### config.mk
export PLATFORM = asap7
export DESIGN_NAME = sweep_ctrl
export DESIGN_NICKNAME = d
export VERILOG_FILES = /design/src/rtl/sweep_ctrl.sv
export SDC_FILE = /design/constraint.sdc
export NUM_CORES = 1
export LEC_CHECK = 0
export BUFFER_PORTS_ARGS = -buffer_cell BUFx2_ASAP7_75t_R
export CAP_MARGIN = 20
export CORE_ASPECT_RATIO = 1.2
export CORE_MARGIN = 1
export CORE_UTILIZATION = 63
export CORNER = TC
export DETAILED_ROUTE_END_ITERATION = 10
export PLACE_DENSITY = 0.92
export SETUP_SLACK_MARGIN = 10.0
export SLEW_MARGIN = 40
export SYNTH_ARGS = -nofsm -noshare
export SYNTH_HDL_FRONTEND = slang
export SYNTH_SLANG_ARGS = --single-unit
### constraint.sdc
# times in ps, capacitances in fF
create_clock -name clk -period 550 [get_ports clk]
set_clock_uncertainty 5 [all_clocks]
set_input_delay 110 -clock clk [delete_from_list [all_inputs] [get_ports clk]]
set_output_delay 110 -clock clk [all_outputs]
set_load 1 [all_outputs]
### src/rtl/sweep_ctrl.sv
// sweep_ctrl: frequency-sweep sequencer feeding a DDS compiler config port.
// A button press starts a sweep of phase-increment words from START_FREQ to
// STOP_FREQ in STEP increments. Each word is offered on an AXI-Stream config
// channel and held for DWELL clocks once accepted. MOD selects a single
// up-sweep ("linear") or an up-then-down sweep ("triangle").
//
// Ports
//   clk           in   1   system clock
//   rst           in   1   synchronous active-high reset
//   i_btn_start   in   1   asynchronous button level
//   o_cfg_tdata   out  32  phase-increment word
//   o_cfg_tvalid  out  1   AXI-S valid
//   i_cfg_tready  in   1   AXI-S ready
//   o_busy        out  1   sweep in progress
//   o_done        out  1   one-clock pulse after the final word is accepted
//   o_freq        out  32  last accepted word
//
// state | meaning
// ------+-------------------------------------------------------------
// IDLE  | waiting for a start press
// SEND  | word offered on the config channel, held until accepted
// DWELL | holding the accepted word, down-counting the dwell timer
// DONE  | one-clock completion pulse

module sweep_ctrl #(
    parameter logic [31:0] START_FREQ = 32'h0000_1000,
    parameter logic [31:0] STOP_FREQ  = 32'h0000_FFFF,
    parameter logic [31:0] STEP       = 32'h0000_0100,
    parameter int unsigned DWELL      = 1000,
    parameter string       MOD        = "linear"
) (
    input  logic        clk,
    input  logic        rst,
    input  logic        i_btn_start,
    output logic [31:0] o_cfg_tdata,
    output logic        o_cfg_tvalid,
    input  logic        i_cfg_tready,
    output logic        o_busy,
    output logic        o_done,
    output logic [31:0] o_freq
);

    localparam bit          IS_TRI   = (MOD == "triangle");
    localparam logic [31:0] DWELL_M1 = 32'(DWELL - 1);

    if (!(MOD == "linear" || MOD == "triangle")) begin : g_bad_mod
        $error("sweep_ctrl: MOD must be \"linear\" or \"triangle\"");
    end
    if (START_FREQ > STOP_FREQ) begin : g_bad_range
        $error("sweep_ctrl: START_FREQ must not exceed STOP_FREQ");
    end
    if (STEP == 32'd0) begin : g_bad_step
        $error("sweep_ctrl: STEP must be non-zero");
    end
    if (DWELL < 1) begin : g_bad_dwell
        $error("sweep_ctrl: DWELL must be at least 1");
    end

    typedef enum logic [1:0] {
        S_IDLE  = 2'd0,
        S_SEND  = 2'd1,
        S_DWELL = 2'd2,
        S_DONE  = 2'd3
    } state_t;

    state_t      state_q, state_d;
    logic [31:0] cur_q, cur_d;
    logic [31:0] cnt_q, cnt_d;
    logic [31:0] freq_q, freq_d;
    logic        dir_down_q, dir_down_d;
    logic        abort_q, abort_d;

    logic        sync1_q, sync2_q, sync2_dly_q;
    logic        start_q;

    logic [31:0] up_next;
    logic [31:0] dn_next;
    logic        is_final;
    logic        is_turn;
    logic        tvalid;
    logic        done;

    // Two-flop synchronizer plus a registered rising-edge pulse; the extra
    // register keeps the press-to-valid latency at three clocks.
    always_ff @(posedge clk) begin
        if (rst) begin
            sync1_q     <= 1'b0;
            sync2_q     <= 1'b0;
            sync2_dly_q <= 1'b0;
            start_q     <= 1'b0;
        end else begin
            sync1_q     <= i_btn_start;
            sync2_q     <= sync1_q;
            sync2_dly_q <= sync2_q;
            start_q     <= sync2_q & ~sync2_dly_q;
        end
    end

    // Distances are compared before stepping so the sum/difference never wraps.
    assign up_next  = (STOP_FREQ - cur_q <= STEP) ? STOP_FREQ : cur_q + STEP;
    assign dn_next  = (cur_q - START_FREQ <= STEP) ? START_FREQ : cur_q - STEP;

    // Triangle only finishes on START reached on the way down, so a
    // degenerate START==STOP triangle emits its word twice.
    assign is_final = IS_TRI ? (dir_down_q && (cur_q == START_FREQ))
                             : (cur_q == STOP_FREQ);
    assign is_turn  = IS_TRI && !dir_down_q && (cur_q == STOP_FREQ);

    always_ff @(posedge clk) begin
        if (rst) begin
            state_q    <= S_IDLE;
            cur_q      <= 32'd0;
            cnt_q      <= 32'd0;
            freq_q     <= 32'd0;
            dir_down_q <= 1'b0;
            abort_q    <= 1'b0;
        end else begin
            state_q    <= state_d;
            cur_q      <= cur_d;
            cnt_q      <= cnt_d;
            freq_q     <= freq_d;
            dir_down_q <= dir_down_d;
            abort_q    <= abort_d;
        end
    end

    always_comb begin
        state_d    = state_q;
        cur_d      = cur_q;
        cnt_d      = cnt_q;
        freq_d     = freq_q;
        dir_down_d = dir_down_q;
        abort_d    = abort_q;
        tvalid     = 1'b0;
        done       = 1'b0;

        case (state_q)
            S_IDLE: begin
                abort_d = 1'b0;
                if (start_q) begin
                    cur_d      = START_FREQ;
                    dir_down_d = 1'b0;
                    state_d    = S_SEND;
                end
            end
            S_SEND: begin
                tvalid = 1'b1;
                if (start_q) begin
                    abort_d = 1'b1;
                end
                // An abort never cuts a pending handshake short.
                if (i_cfg_tready) begin
                    freq_d = cur_q;
                    if (abort_q || start_q) begin
                        state_d = S_IDLE;
                    end else if (is_final) begin
                        state_d = S_DONE;
                    end else begin
                        if (is_turn) begin
                            dir_down_d = 1'b1;
                        end
                        cnt_d   = DWELL_M1;
                        state_d = S_DWELL;
                    end
                end
            end
            S_DWELL: begin
                if (abort_q || start_q) begin
                    state_d = S_IDLE;
                end else if (cnt_q == 32'd0) begin
                    cur_d   = dir_down_q ? dn_next : up_next;
                    state_d = S_SEND;
                end else begin
                    cnt_d = cnt_q - 32'd1;
                end
            end
            S_DONE: begin
                done    = 1'b1;
                abort_d = 1'b0;
                state_d = S_IDLE;
            end
            default: begin
                state_d = S_IDLE;
            end
        endcase
    end

    assign o_cfg_tdata  = cur_q;
    assign o_cfg_tvalid = tvalid;
    assign o_busy       = (state_q != S_IDLE);
    assign o_done       = done;
    assign o_freq       = freq_q;

endmodule

### After elaboration in Yosys (flattened, before gate mapping)

Cells that the tools add are included.

| word-level totals | value |
|---|---|
| register bits after elaboration | 103 |
| bits of input ports | 4 |
| output and inout port bits | 67 |
| word-level logic and storage cells | 63 |

| cells by class | value |
|---|---|
| add/subtract/negate cells | 3 |
| order comparisons | 1 |
| equal/unequal tests | 13 |
| mux-type cells | 22 |
| bitwise operators | 2 |
| reduce and logical (&&, ||, !) cells | 13 |

Operator list:

| operator | number |
|---|---|
| 2-to-1 mux 32 bit | 9 |
| one-hot mux 32 bit (2 select lines) | 2 |
| adder 32 x 9 -> 32 bit (second input constant) | 1 |
| equality test 32 x 16 -> 1 bit (second input constant) | 1 |
| <= comparator 32 x 9 -> 1 bit (second input constant) | 1 |
| zero test 32 bit | 1 |
| subtractor 16 x 32 -> 32 bit (first input constant) | 1 |
| subtractor 32 x 1 -> 32 bit (second input constant) | 1 |
| inequality test 2 bit (second input constant) | 8 |
| 2-to-1 mux 2 bit | 5 |
| one-hot mux 2 bit (4 select lines) | 1 |
| nonzero test 2 bit | 4 |
| AND reduction 6 bit | 1 |
| equality test 2 bit (second input constant) | 2 |
| 2-to-1 mux 1 bit | 4 |
| AND reduction 2 bit | 2 |
| AND reduction 4 bit | 1 |
| inequality test 3 bit (second input constant) | 1 |
| AND reduction 3 bit | 1 |
| equality test 2 x 1 -> 1 bit (second input constant) | 1 |
| zero test 2 bit | 1 |
| one-hot mux 1 bit (2 select lines) | 1 |
| OR reduction 2 bit | 1 |
| AND 1 bit | 1 |
| other kinds (2) | 2 |

### Logic depth before layout (Yosys ltp)

Gate-level depths: netlist (run 1).

| logic depth | value |
|---|---|
| depth after elaboration | 6 |
| gate-level depth with buffers | 8 |

### Worst setup path after synthesis (run 1)

OpenSTA, ideal clock, no wires.

| timing | value |
|---|---|
| path kind | register to register |
| start | register cur_q[21], in the netlist o_cfg_tdata[21] |
| end | register cnt_q[11] |
| library setup time | 20.3 ps |
| arrival | 304.0 ps |
| data required time | 524.7 ps |
| path slack | 220.7 ps |
| stages on the path, launching flop included | 8 |
| buffers on the path | 1 |
| clock period less this slack | 329.3 ps |
| path through | DFFHQNx1 > AND5x2 > AND5x1 > AND5x2 > OAI22x1 > BUFx6f > OA211x2 > AOI211x1 |

| on the way | value |
|---|---|
| longest elaborated chain between the ends | 3 |

Ends and longest elaborated chain:

| item | line | source |
|---|---|---|
| start: declaration | 67 | `logic [31:0] cur_q, cur_d;` |
| start signal: assignment | 119 | `cur_q <= cur_d;` |
| equality test 32 x 16 -> 1 bit | 106 | `: (cur_q == STOP_FREQ);` |
| inequality test 2 bit (no source line) | n/a |  |
| AND reduction 6 bit (no source line) | n/a |  |
| end signal: assignment | 120 | `cnt_q <= cnt_d;` |
| end: declaration | 68 | `logic [31:0] cnt_q, cnt_d;` |

No other way between the ends.
A chain may end at the register's enable or synchronous reset.

### Final worst setup path (run 1)

| timing | value |
|---|---|
| start | register cnt_q[2] |
| end | register cnt_q[4] |

| on the way | value |
|---|---|
| longest elaborated chain between the ends | 4 |
| elaborated cells on any way between the ends | 7 |

Ends and longest elaborated chain:

| item | line | source |
|---|---|---|
| subtractor 32 x 1 -> 32 bit | 174 | `cnt_d = cnt_q - 32'd1;` |
| 2-to-1 mux 32 bit | 170 | `end else if (cnt_q == 32'd0) begin` |
| 2-to-1 mux 32 bit | 168 | `if (abort_q \|\| start_q) begin` |
| one-hot mux 32 bit (2 select lines) | 137 | `case (state_q)` |

Several ways; a longest one is shown, not always the timed one. The select of a mux whose other input is x is not followed.

==> results of run 1 <==
-- worst max-delay path: cells and delay by family (launching register included) --
kind / cells / cell delay, ps
AND/OR/NAND/NOR: 3 / 191
AO/OA/AOI/OAI: 3 / 99
buffers and inverters: 2 / 57
flip-flops: 1 / 76
-- cells by family (layout without fill, tap and decap cells) --
family	Yosys count	count (layout)	synth area share, %
AND/OR/NAND/NOR	187	187	26.3
AO/OA/AOI/OAI	155	155	25.1
buffers and inverters	131	178	10.7
flip-flops	89	89	37.0
XOR/XNOR	4	4	0.916
-- how the worst min path moves through the flow --
stage / to / slack, ps / startpoint
after floorplan: sync2_q / 44 / sync1_q
after global placement: sync2_q / 44 / sync1_q
after detailed placement: sync2_q / 45 / sync1_q
after CTS: sync2_q / 45 / sync1_q
after global routing: sync2_q / 46 / sync1_q
final: sync2_q / 44 / sync1_q
-- per-layer routing --
layer	wire length (µm)	track usage, %	share of wire, %
M2	453	20.7	33
M3	744	24.1	54
M4	114	2.19	8.3
M5	54	3.81	4.0
M6	0	0	0
M7	0	0	0
-- through the flow --
| step | instance area, µm² | hold WS (ps) | instances | total power, mW |
|---|---|---|---|---|
| detailed placement | 74.5 | 44.6 | 679 | 0.364 |
| CTS | 76.0 | 44.7 | 695 | 0.464 |
| floorplan | 70.1 | 43.9 | 566 | 0.355 |
| global route | 76.3 | 45.8 | 697 | 0.477 |
| finish | 76.3 | 44.1 | 697 | 0.466 |
| global placement | 74.1 | 44.2 | 676 | 0.361 |
-- power groups by stage --
stage               clock [mW]  sequential (mW)  combinational, mW
finish                   0.108            0.216              0.143
global route             0.113            0.216              0.148
CTS                      0.108            0.216              0.140
detailed placement           0            0.224              0.140
global placement             0            0.224              0.137
floorplan                    0            0.221              0.134
-- area by class of cell --
type                    count  area (µm²)  share of cell area (%)
well taps                  84        2.45                    3.21
repair buffers             78        6.09                    7.98
inverters                  84        3.67                    4.81
multi-input cells         346        36.6                    48.0
clock inverters             4       0.321                   0.420
clock buffers              12        1.22                    1.60
flip-flops and latches     89        26.0                    34.0
-- cells in the final DEF, fill, tap and decap left out, drive strengths merged, types with 21 or more instances in the layout --
cell    synthesis  routed
AND2           24      24
AND3           36      36
AND4           21      21
AO21           37      37
BUF            47      90
DFFHQN         89      89
INV            84      88
NAND2          45      45
OA21           27      27
OA211          38      38
-- registers in the layout, summed over array words and instances (netlist names) --
| signal | count |
|---|---|
| o_cfg_tdata | 25 |
| cnt_q | 32 |
| sync2_dly_q | 1 |
| sync1_q | 1 |
| state_q | 2 |
| abort_q | 1 |
| sync2_q | 1 |
| o_freq | 25 |
| start_q | 1 |
==> results.md, run 1 <==
- RD Place Congestion: 0.577
- Count of hold-fix buffers inserted at cts: 0
- Final hold violation count: 0
- DR vias: 5227
- Final core occ: 70.4%
- Max H-tree Level: 3
- # resized after CTS: 0
- DRC Markers: 0
- Wirelength per Cell: 1.96 µm
- Fillcell total: 537
- Fraction of final layout cells with drive strength greater than 1: 32.6%
- Summed negative setup slack over all endpoints: 0 ps
- Worst hold path type: register to register
- Clk root buf: BUFx4
- Mapped Nets: 570
- Areal power density over the cells: 6110 nW/µm²
- Width of the chip: 11.6 µm
- Setup slack on the worst flop-to-flop path: 101 ps
- Worst reg2reg path startpoint: cnt_q[2]
- Worst-case setup slack after placement: 111 ps
- Fmax achieved: 2230 MHz
- Part of the total power dissipated in combinational logic: 30.6%
- Main area contributors after synthesis: DFFHQNx1 (37%), OA211x2 (6.3%), NAND2x1 (5.6%), INVx1 (5.2%), AO21x1 (4.6%)
- Antenna Violating Nets Remaining: 0
- Number of sinks handled by clock tree synthesis: 89
- Crit path DAT: 494 ps
- Fraction of registers with async set or reset after synthesis: 0%
- Synth Register Bits: 89
- Die ar.: 158 µm²
- Post-synthesis instance area: 70.1 µm²
- Detailed Route Iter0 Violations: 123
- Post-route minimum period: 449 ps
- Category of the worst setup path launch point: register
- Gate count of the mapped netlist: 566
- Total global routing overflow: 0
- Delay contributed by the slowest stage of the critical path: 76 ps
- Starting density of the core: 64.6%
- Most frequent cells after synthesis: DFFHQNx1 (89), INVx1 (84), NAND2x1 (45), OA211x2 (38)
- Cells along the critical path: AND5x2, AND3x1, AND5x2, OAI22x1, BUFx6f, BUFx6f, OA211x2, AOI211x1
- Cell Rows: 42
- Buffer levels on the longest clock path: 2
- Largest net degree at the start of global routing: 51
- Critical register-to-register path endpoint: cnt_q[4]
- Part of the power in the clock network: 23.1%
- Aggregate global-route resource usage: 10.5%
- Layout-stage area growth over the synthesis result: 8.93%
- Worst setup EP type: register
- Worst vdd ir: 0.00277 V
- Portion of the post-synthesis area used by sequential elements: 37.0%
- Status: complete, no violations
- Share of total power in sequential cells: 46.3%
- Count of pins on the block boundary: 71
- Internal power summed over all cells: 0.310 mW
- Aggregate routed wire length: 1.37 mm
- Clock transition at the registers of the reported paths: 26 ps
- Dominant register cell in the synthesized netlist: DFFHQNx1
- Vias per cell: 7.50
- Number of diodes: 0
- Via count of the first global-routing pass: 4898
- Final setup violation count: 0
- Power spent charging and discharging nets: 0.156 mW
- Floorplan Core Area: 108 µm²
- TritonCTS clock tree: done
- Reg2Reg Depth: 8
- Endpoint of the most critical setup path: cnt_q[4]
- Worst setup path startpoint: cnt_q[2]
- Share of the synthesized area in the top cell type: 37.0%
- Worst slew pin tran: 177 ps
- CTS Buf Count: 9
- Final Max Slew Viols: 0
- Die boundary height: 13.6 µm
- Yosys cell types: 31
- Synth area leader: DFFHQNx1
- Maxcap violations: 0
- Number of I/O port buffers: 70
- Clock network latency to the later pin of the worst-skew pair: 66 ps
- Post-DP HPWL: 1.00 mm
- Iteration count of the initial detailed-routing pass: 4
- CP max FO: 15
- Unrepaired setup endpoints after global routing: false
- First-pass GRT wire length: 2.21 mm
- Switching share of power: 33.5%
- Number of buffers inserted by post-CTS setup repair: 0
- Share of the clock period used by the worst path after layout: 81.6%
- Avg Inst Size Synth: 0.124 µm²
- Slowest stage cell on the critical path: DFFHQNx1
- Setup CP Type: register to register
- Min setup slack post-route: 101 ps
- Required time of the critical path: 595 ps
- Leading cell type by number of instances after synthesis: DFFHQNx1
- Hold Path Cell Cnt: 1
- Number of nets in the finished design: 612
- Number of warnings printed during yosys synthesis: 1
- Remaining max-slew budget at the tightest pin: 44.6%
- Cell leakage power: 77.8 nW
Power figures use the tool's default switching activity.
==> run 2, diff against run 1 <==
ABC_AREA = 1   (was not set)
CORE_UTILIZATION = 54   (was 63)
PLACE_DENSITY = 0.84   (was 0.92)
clock period = 360 ps   (was 550 ps; I/O delays follow)
==> run 2 against run 1 <==
  * Cell area up 27%
  * Via count is 17% higher
  * Area after synthesis increased by 22%
  * Sequential power rose by 86%
  * Synthesized cell count up 31%
  * Register-to-register slack got worse by 89 ps
  * Clock power rose by 82%
  * Fmax is 29% higher
  * Flip-flop and latch count unchanged
  * First-iteration DRC count is 6.5% lower
  * Combinational power rose to 6.7 times the previous value
  * Final cell count up 33%
==> results.md, run 2 <==
- Status: complete, no violations (unchanged)
- Number of nets in the finished design: 826 (was 612)
- Max H-tree Level: 3 (unchanged)
- Largest family of logic cells by synthesized area: simple AND/OR/NAND/NOR gates (unchanged)
- Maxcap violations: 0 (unchanged)
- Clock network latency to the later pin of the worst-skew pair: 66 ps (about the same)
- Largest net degree at the start of global routing: 58 (was 51)
- Number of diodes: 0 (unchanged)
- Cell Rows: 50 (was 42)
- Vias per cell: 6.59 (was 7.50)
- Hold endpoint: sync1_q (was sync2_q)
- Die boundary height: 15.8 µm (was 13.6 µm)
- Clock transition at the registers of the reported paths: 26 ps (about the same)
- Fraction of final layout cells with drive strength greater than 1: 29.6% (was 32.6%)
- Die ar.: 213 µm² (was 158 µm²)
- Final Max Slew Viols: 0 (unchanged)
- Number of warnings printed during yosys synthesis: 1 (unchanged)
- Floorplan Core Area: 155 µm² (was 108 µm²)
- CTS Buf Count: 9 (unchanged)
- Worst reg2reg path startpoint: cnt_q[8] (was cnt_q[2])
- Hold path startpoint: i_btn_start (was sync1_q)
- M3 wire len: 895 µm (was 744 µm)
- Simple-gate share of the synthesized area: 34.7% (was 26.3%)
- Adder-cell share of the synthesized area: 0.153% (was 0%)
- Unrepaired setup endpoints after global routing: true (was false)
- Areal power density over the cells: 16000 nW/µm² (was 6110 nW/µm²)
- Buffer levels on the longest clock path: 2 (unchanged)
- Remaining max-slew budget at the tightest pin: 43.4% (was 44.6%)
- Highest metal layer with signal wires: M5 (unchanged)
- Worst setup path startpoint: cnt_q[8] (was cnt_q[2])
- Yosys cell types: 30 (was 31)
- Worst hold path type: input pin to register (was register to register)
- Critical register-to-register path endpoint: cnt_q[6] (was cnt_q[4])
- Final non-filler cell area: 97.2 µm² (was 76.3 µm²)
- Required time of the critical path: 404 ps (was 595 ps)
- Worst hold slack after final layout: 18.6 ps (was 44.1 ps)
- Number of I/O port buffers: 70 (unchanged)
- Antenna Violating Nets Remaining: 0 (unchanged)
- Worst slew pin tran: 181 ps (was 177 ps)
- Area fraction in compound gates after synthesis: 21.0% (was 25.1%)
- Starting density of the core: 55.5% (was 64.6%)
- CP max FO: 14 (was 15)
- Category of the worst setup path launch point: register (unchanged)
- Worst vdd ir: 0.00555 V (was 0.00277 V)
- M4 wire len: 129 µm (was 114 µm)
- Fmax achieved: 2880 MHz (was 2230 MHz)
- Most frequent standard cell in the layout excluding fill and tap cells: NAND2x1 (was DFFHQNx1)
- Highest-count cells in the layout ignoring fill and taps: NAND2x1 (173), INVx1 (94), DFFHQNx1 (89) (was DFFHQNx1 (89), INVx1 (84), BUFx2 (71))
- Register name with the most flops: cnt_q (unchanged)
- Number of sinks handled by clock tree synthesis: 89 (unchanged)
- Layout-stage area growth over the synthesis result: 13.3% (was 8.93%)
- Design Power: 1.55 mW (was 0.466 mW)
- Final setup violation count: 0 (unchanged)
- Share of the clock period used by the worst path after layout: 96.6% (was 81.6%)
- Final hold violation count: 0 (unchanged)
- Avg Inst Size Synth: 0.115 µm² (was 0.124 µm²)
- Worst setup EP type: register (unchanged)
- Iteration count of the initial detailed-routing pass: 3 (was 4)
- Detailed Route Iter0 Violations: 115 (was 123)
- Synth Register Bits: 89 (unchanged)
- DR vias: 6111 (was 5227)
- Via count of the first global-routing pass: 5959 (was 4898)
- Width of the chip: 13.5 µm (was 11.6 µm)
- Flip-flop count of the largest register after layout: 32 (unchanged)
- Portion of the post-synthesis area used by sequential elements: 30.3% (was 37.0%)
- Leading cell type by number of instances after synthesis: NAND2x1 (was DFFHQNx1)
- TritonCTS clock tree: done (unchanged)
- Count of pins on the block boundary: 71 (unchanged)
- Hold Path Cell Cnt: 2 (was 1)
- Main area contributors after synthesis: DFFHQNx1 (30%), NAND2x1 (18%), AOI21x1 (9.4%), NOR2x1 (5.4%), INVx1 (4.8%) (was DFFHQNx1 (37%), OA211x2 (6.3%), NAND2x1 (5.6%), INVx1 (5.2%), AO21x1 (4.6%))
- Post-synthesis instance area: 85.8 µm² (was 70.1 µm²)
- Aggregate routed wire length: 1.59 mm (was 1.37 mm)
- RD Place Congestion: 0.538 (was 0.577)
- Total global routing overflow: 0 (unchanged)
- Aggregate global-route resource usage: 9.44% (was 10.5%)
- Mapped Nets: 747 (was 570)
- Share of the synthesized area in the top cell type: 30.3% (was 37.0%)
- Post-route minimum period: 348 ps (was 449 ps)
- Dominant register cell in the synthesized netlist: DFFHQNx1 (unchanged)
- Cell leakage power: 97.2 nW (was 77.8 nW)
- Fraction of registers with async set or reset after synthesis: 0% (unchanged)
- Reg2Reg Depth: 11 (was 8)
- Setup CP Type: register to register (unchanged)
- Standard cell area after detailed placement: 93.1 µm² (was 74.5 µm²)
- Gate count of the mapped netlist: 743 (was 566)
- Final core occ: 62.9% (was 70.4%)
- Crit path DAT: 391 ps (was 494 ps)
- Summed negative setup slack over all endpoints: 0 ps (unchanged)
- Clk root buf: BUFx4 (unchanged)
- First-pass GRT wire length: 2.64 mm (was 2.21 mm)
- Synth area leader: DFFHQNx1 (unchanged)
- Post-DP HPWL: 1.19 mm (was 1.00 mm)
- Fillcell total: 723 (was 537)
- Setup slack on the worst flop-to-flop path: 12 ps (was 101 ps)
- Share of the synthesized netlist area taken by xor and xnor gates: 3.74% (was 0.916%)
- Wirelength per Cell: 1.72 µm (was 1.96 µm)
- M2 WL: 522 µm (was 453 µm)
- Most frequent cells after synthesis: NAND2x1 (177), INVx1 (95), DFFHQNx1 (89), AOI21x1 (69), NOR2x1 (53) (was DFFHQNx1 (89), INVx1 (84), NAND2x1 (45), OA211x2 (38))
- DRC Markers: 0 (unchanged)
-- run 2: cell count changes in the layout (fill, tap and decap cells not counted), sizes merged, moves of 19 or more --
cell / before / now
NAND2: 45 / 180
OAI21: 11 / 30
XOR2: 0 / 20
AOI21: 10 / 69
AO21: 37 / 18
NOR2: 11 / 58
BUF: 90 / 134
-- run 2: report_power, final --
part / total [mW] / internal, mW / switching [mW]
logic: 0.954 / 0.380 / 0.574
registers: 0.401 / 0.371 / 0.0300
clock network: 0.197 / 0.0954 / 0.102
-- run 2: through the flow --
step                      instances  worst slack (ps)
after floorplan                 743              13.1
after global placement          895             -2.47
after detailed placement        895             -8.84
after CTS                       917              11.1
after global routing            927             -1.11
final                           927              12.2
-- run 2: worst max path at each step --
| stage | end | slack [ps] | cells after the start |
|---|---|---|---|
| after detailed placement | cnt_q[1] | -9 | 11 |
| final | cnt_q[6] | 12 | 11 |
| after global routing | cnt_q[2] | -1 | 12 |
| after floorplan | cnt_q[11] | 13 | 12 |
| after CTS | cnt_q[6] | 11 | 11 |
| after global placement | cnt_q[7] | -2 | 11 |
-- run 2: what timing repair did --
item,CTS,global route
setup buffers,4,10
pin swaps,1,6
cloned,2,0
hold buffers,0,0
hold endpoints to repair,0,0
resized for setup,6,10
endpoints found under the setup margin,32,52
-- run 2: area by class of cell --
type	instances	area (µm²)	share of cell area, %
Multi-Input combinational cell	499	51.5	53.0
Sequential cell	89	26.0	26.7
Timing Repair Buffer	121	10.2	10.5
Inverter	101	4.55	4.68
Tap cell	100	2.92	3.00
Clock buffer	13	1.75	1.80
Clock inverter	3	0.219	0.225
Timing Repair inverter	1	0.0875	0.0900
-- run 2: routing by layer --
| layer | track usage, % | vias to the layer above |
|---|---|---|
| M1 | - | 2489 |
| M2 | 18.2 | 3291 |
| M3 | 22.2 | 288 |
| M4 | 1.98 | 43 |
| M5 | 2.87 | 0 |
| M6 | 0 | 0 |
| M7 | 0 | - |
-- run 2: critical path: stages, from the launching register on --
cell and delay (ps):
DFFHQNx1 65, NAND2x2 23, NOR2x1 18, NAND2x1 26, NOR2x2 20, NAND3x2 28, NOR2x1 20, AOI21x1 24
OAI21x1 23, BUFx10 33, OR2x2 28, AOI21x1 12
-- run 2: cell families (layout without fill, tap and decap cells) --
kind of cell / after synthesis / count (layout)
AND/OR/NAND/NOR: 318 / 318
buffers and inverters: 155 / 239
adder cells (fa/ha/maj): 1 / 1
XOR/XNOR: 20 / 20
flip-flops: 89 / 89
AO/OA/AOI/OAI: 160 / 160
==> run 3, diff against run 2 <==
ABC_AREA = 0   (was 1)
CAP_MARGIN = not set   (was 20)
CORE_UTILIZATION = 53   (was 54)
PLACE_DENSITY = 0.83   (was 0.84)
==> run 3 against run 2 <==
  * Combinational power decreased by 75%
  * Register-to-register slack improved by 4 ps
  * Worst setup slack improved by 3.7 ps
  * Cell area decreased by 17%
  * Total power decreased by 50%
  * Critical path type unchanged
==> results.md, run 3 (synthesis results as in run 1) <==
- Worst vdd ir: 0.00481 V (was 0.00555 V)
- Largest net degree at the start of global routing: 51 (was 58)
- Die boundary height: 14.6 µm (was 15.8 µm)
- Status: complete, no violations (unchanged)
- Number of diodes: 0 (unchanged)
- CTS Buf Count: 9 (unchanged)
- First-pass GRT wire length: 2.35 mm (was 2.64 mm)
- Final Max Slew Viols: 0 (unchanged)
- Fillcell total: 653 (was 723)
- Share of total power in sequential cells: 41.4% (was 25.8%)
- Starting density of the core: 54.1% (was 55.5%)
- Number of I/O port buffers: 70 (unchanged)
- Die ar.: 182 µm² (was 213 µm²)
- Fraction of final layout cells with drive strength greater than 1: 37.5% (was 29.6%)
- Clock network latency to the later pin of the worst-skew pair: 67 ps (was 66 ps)
- Standard cell area after detailed placement: 78.2 µm² (was 93.1 µm²)
- Multi-input logic area: 36.7 µm² (was 51.5 µm²)
- Number of sinks handled by clock tree synthesis: 89 (unchanged)
- Summed negative setup slack over all endpoints: 0 ps (unchanged)
- Worst slew pin tran: 156 ps (was 181 ps)
- Buffer levels on the longest clock path: 2 (unchanged)
- Via count of the first global-routing pass: 5226 (was 5959)
- Non-Filler Instances: 746 (was 927)
- Layout-stage area growth over the synthesis result: 15.5% (was 13.3%)
- Power spent charging and discharging nets: 0.251 mW (was 0.706 mW)
- Vias per cell: 7.28 (was 6.59)
- Setup slack on the worst flop-to-flop path: 16 ps (was 12 ps)
- Remaining max-slew budget at the tightest pin: 51.1% (was 43.4%)
- Areal power density over the cells: 9670 nW/µm² (was 16000 nW/µm²)
- Post-DP HPWL: 1.10 mm (was 1.19 mm)
- Wirelength per Cell: 1.97 µm (was 1.72 µm)
- Share of the clock period used by the worst path after layout: 95.6% (was 96.6%)
- Worst-case setup slack after placement: 2.74 ps (was -8.84 ps)
- Maxcap violations: 0 (unchanged)
- Final non-filler cell area: 81.0 µm² (was 97.2 µm²)
- Unrepaired setup endpoints after global routing: true (unchanged)
- RD Place Congestion: 0.546 (was 0.538)
- Floorplan Core Area: 129 µm² (was 155 µm²)
- Cell leakage power: 86.7 nW (was 97.2 nW)
- Flip-flop count of the largest register after layout: 32 (unchanged)
- Switching share of power: 32.0% (was 45.5%)
- Required time of the critical path: 409 ps (was 404 ps)
- Part of the power in the clock network: 27.7% (was 12.7%)
- Worst hold path type: input pin to register (unchanged)
- TritonCTS clock tree: done (unchanged)
- Count of pins on the block boundary: 71 (unchanged)
- Aggregate global-route resource usage: 9.79% (was 9.44%)
- Number of nets in the finished design: 653 (was 826)
- Internal power summed over all cells: 0.532 mW (was 0.846 mW)
- Clock transition at the registers of the reported paths: 28 ps (was 26 ps)
- Fmax achieved: 2910 MHz (was 2880 MHz)
- Highest-count cells in the layout ignoring fill and taps: DFFHQNx1 (89), INVx1 (84), BUFx2 (71) (was NAND2x1 (173), INVx1 (94), DFFHQNx1 (89))
- Clk root buf: BUFx4 (unchanged)
- Post-route minimum period: 344 ps (was 348 ps)
- Final setup violation count: 0 (unchanged)
- Final core occ: 62.5% (was 62.9%)
- Most frequent standard cell in the layout excluding fill and tap cells: DFFHQNx1 (was NAND2x1)
- Total global routing overflow: 0 (unchanged)
- Iteration count of the initial detailed-routing pass: 4 (was 3)
- Worst setup EP type: register (unchanged)
- Max H-tree Level: 3 (unchanged)
- Aggregate routed wire length: 1.47 mm (was 1.59 mm)
- Width of the chip: 12.5 µm (was 13.5 µm)
- Detailed Route Iter0 Violations: 154 (was 115)
- Count of hold-fix buffers inserted at cts: 0 (unchanged)
- CP max FO: 14 (unchanged)
- Placed Cells: 728 (was 895)
- DRC Markers: 0 (unchanged)
- Final hold violation count: 0 (unchanged)
- Sequential cell area: 26.0 µm² (unchanged)
- Setup CP Type: register to register (unchanged)
- Register name with the most flops: cnt_q (unchanged)
- Category of the worst setup path launch point: register (unchanged)
- DR vias: 5430 (was 6111)
- Min setup slack post-route: 15.9 ps (was 12.2 ps)
- Antenna Violating Nets Remaining: 0 (unchanged)
- Part of the total power dissipated in combinational logic: 31.0% (was 61.5%)
- Cell Rows: 46 (was 50)
- Crit path DAT: 393 ps (was 391 ps)
run 3: changes by cell type in the layout (fill, tap and decap cells not counted), moves of 11 or more:
cell	before	now
AND4x1	4	20
AOI21x1	69	10
AO21x1	18	37
OAI21x1	30	11
AND5x1	0	11
OR4x1	0	12
NAND2x1	173	45
OA211x2	26	38
NOR2x1	51	10
OA21x2	15	27
XOR2x2	20	0
AND3x1	18	36
run 3: cell type report:
type	instances	area share, %
flip-flops and latches	89	32.1
repair buffers	119	11.8
multi-input cells	346	45.3
clock buffers	12	2.31
well taps	92	3.31
clock inverters	4	0.666
inverters	84	4.54
run 3: path summary, 6_finish.rpt:
kind | startpoint | to | cells after the start
setup reg to reg | cnt_q[4] | cnt_q[2] | 7
hold / removal | i_btn_start | sync1_q | 2
setup / recovery | cnt_q[4] | cnt_q[2] | 7
hold reg to reg | sync1_q | sync2_q | 1
run 3: what timing repair did:
| action | CTS | global route |
|---|---|---|
| pin swaps | 0 | 1 |
| gates resized for setup | 1 | 4 |
| setup buffers | 0 | 2 |
| endpoints found under the setup margin | 7 | 19 |
run 3: worst max-delay path, cell delays in order (launching register included):
cell and delay (ps):
DFFHQNx1 66, AND5x2 53, AND3x1 33, AND5x2 46, BUFx4f 31, OA22x2 40
OR4x1 23, AND4x1 31
run 3: through the flow:
step | power, mW | hold slack [ps]
6_report | 0.783 | 15.5
5_1_grt | 0.802 | 12.8
4_1_cts | 0.777 | 15.8
3_5_place_dp | 0.570 | 44.7
3_3_place_gp | 0.566 | 44.1
2_1_floorplan | 0.543 | 43.9
run 3: metal layers:
| layer | share of wire [%] | vias to the layer above | routed length, µm | global-route usage [%] |
|---|---|---|---|---|
| M2 | 32 | 2905 | 473 | 19.0 |
| M7 | 0 | - | 0 | 0 |
| M4 | 9.2 | 65 | 135 | 2.39 |
| M5 | 3.2 | 0 | 47 | 2.73 |
| M1 | - | 2148 | - | - |
| M6 | 0 | 0 | 0 | 0 |
| M3 | 55 | 312 | 811 | 22.7 |
run 3: power groups by stage:
| stage | Sequential (mW) | Combinational (mW) | Clock, mW |
|---|---|---|---|
| finish | 0.324 | 0.242 | 0.216 |
| floorplan | 0.338 | 0.204 | 0 |
| global route | 0.325 | 0.252 | 0.225 |
| global placement | 0.336 | 0.230 | 0 |
| CTS | 0.324 | 0.236 | 0.217 |
| detailed placement | 0.337 | 0.233 | 0 |
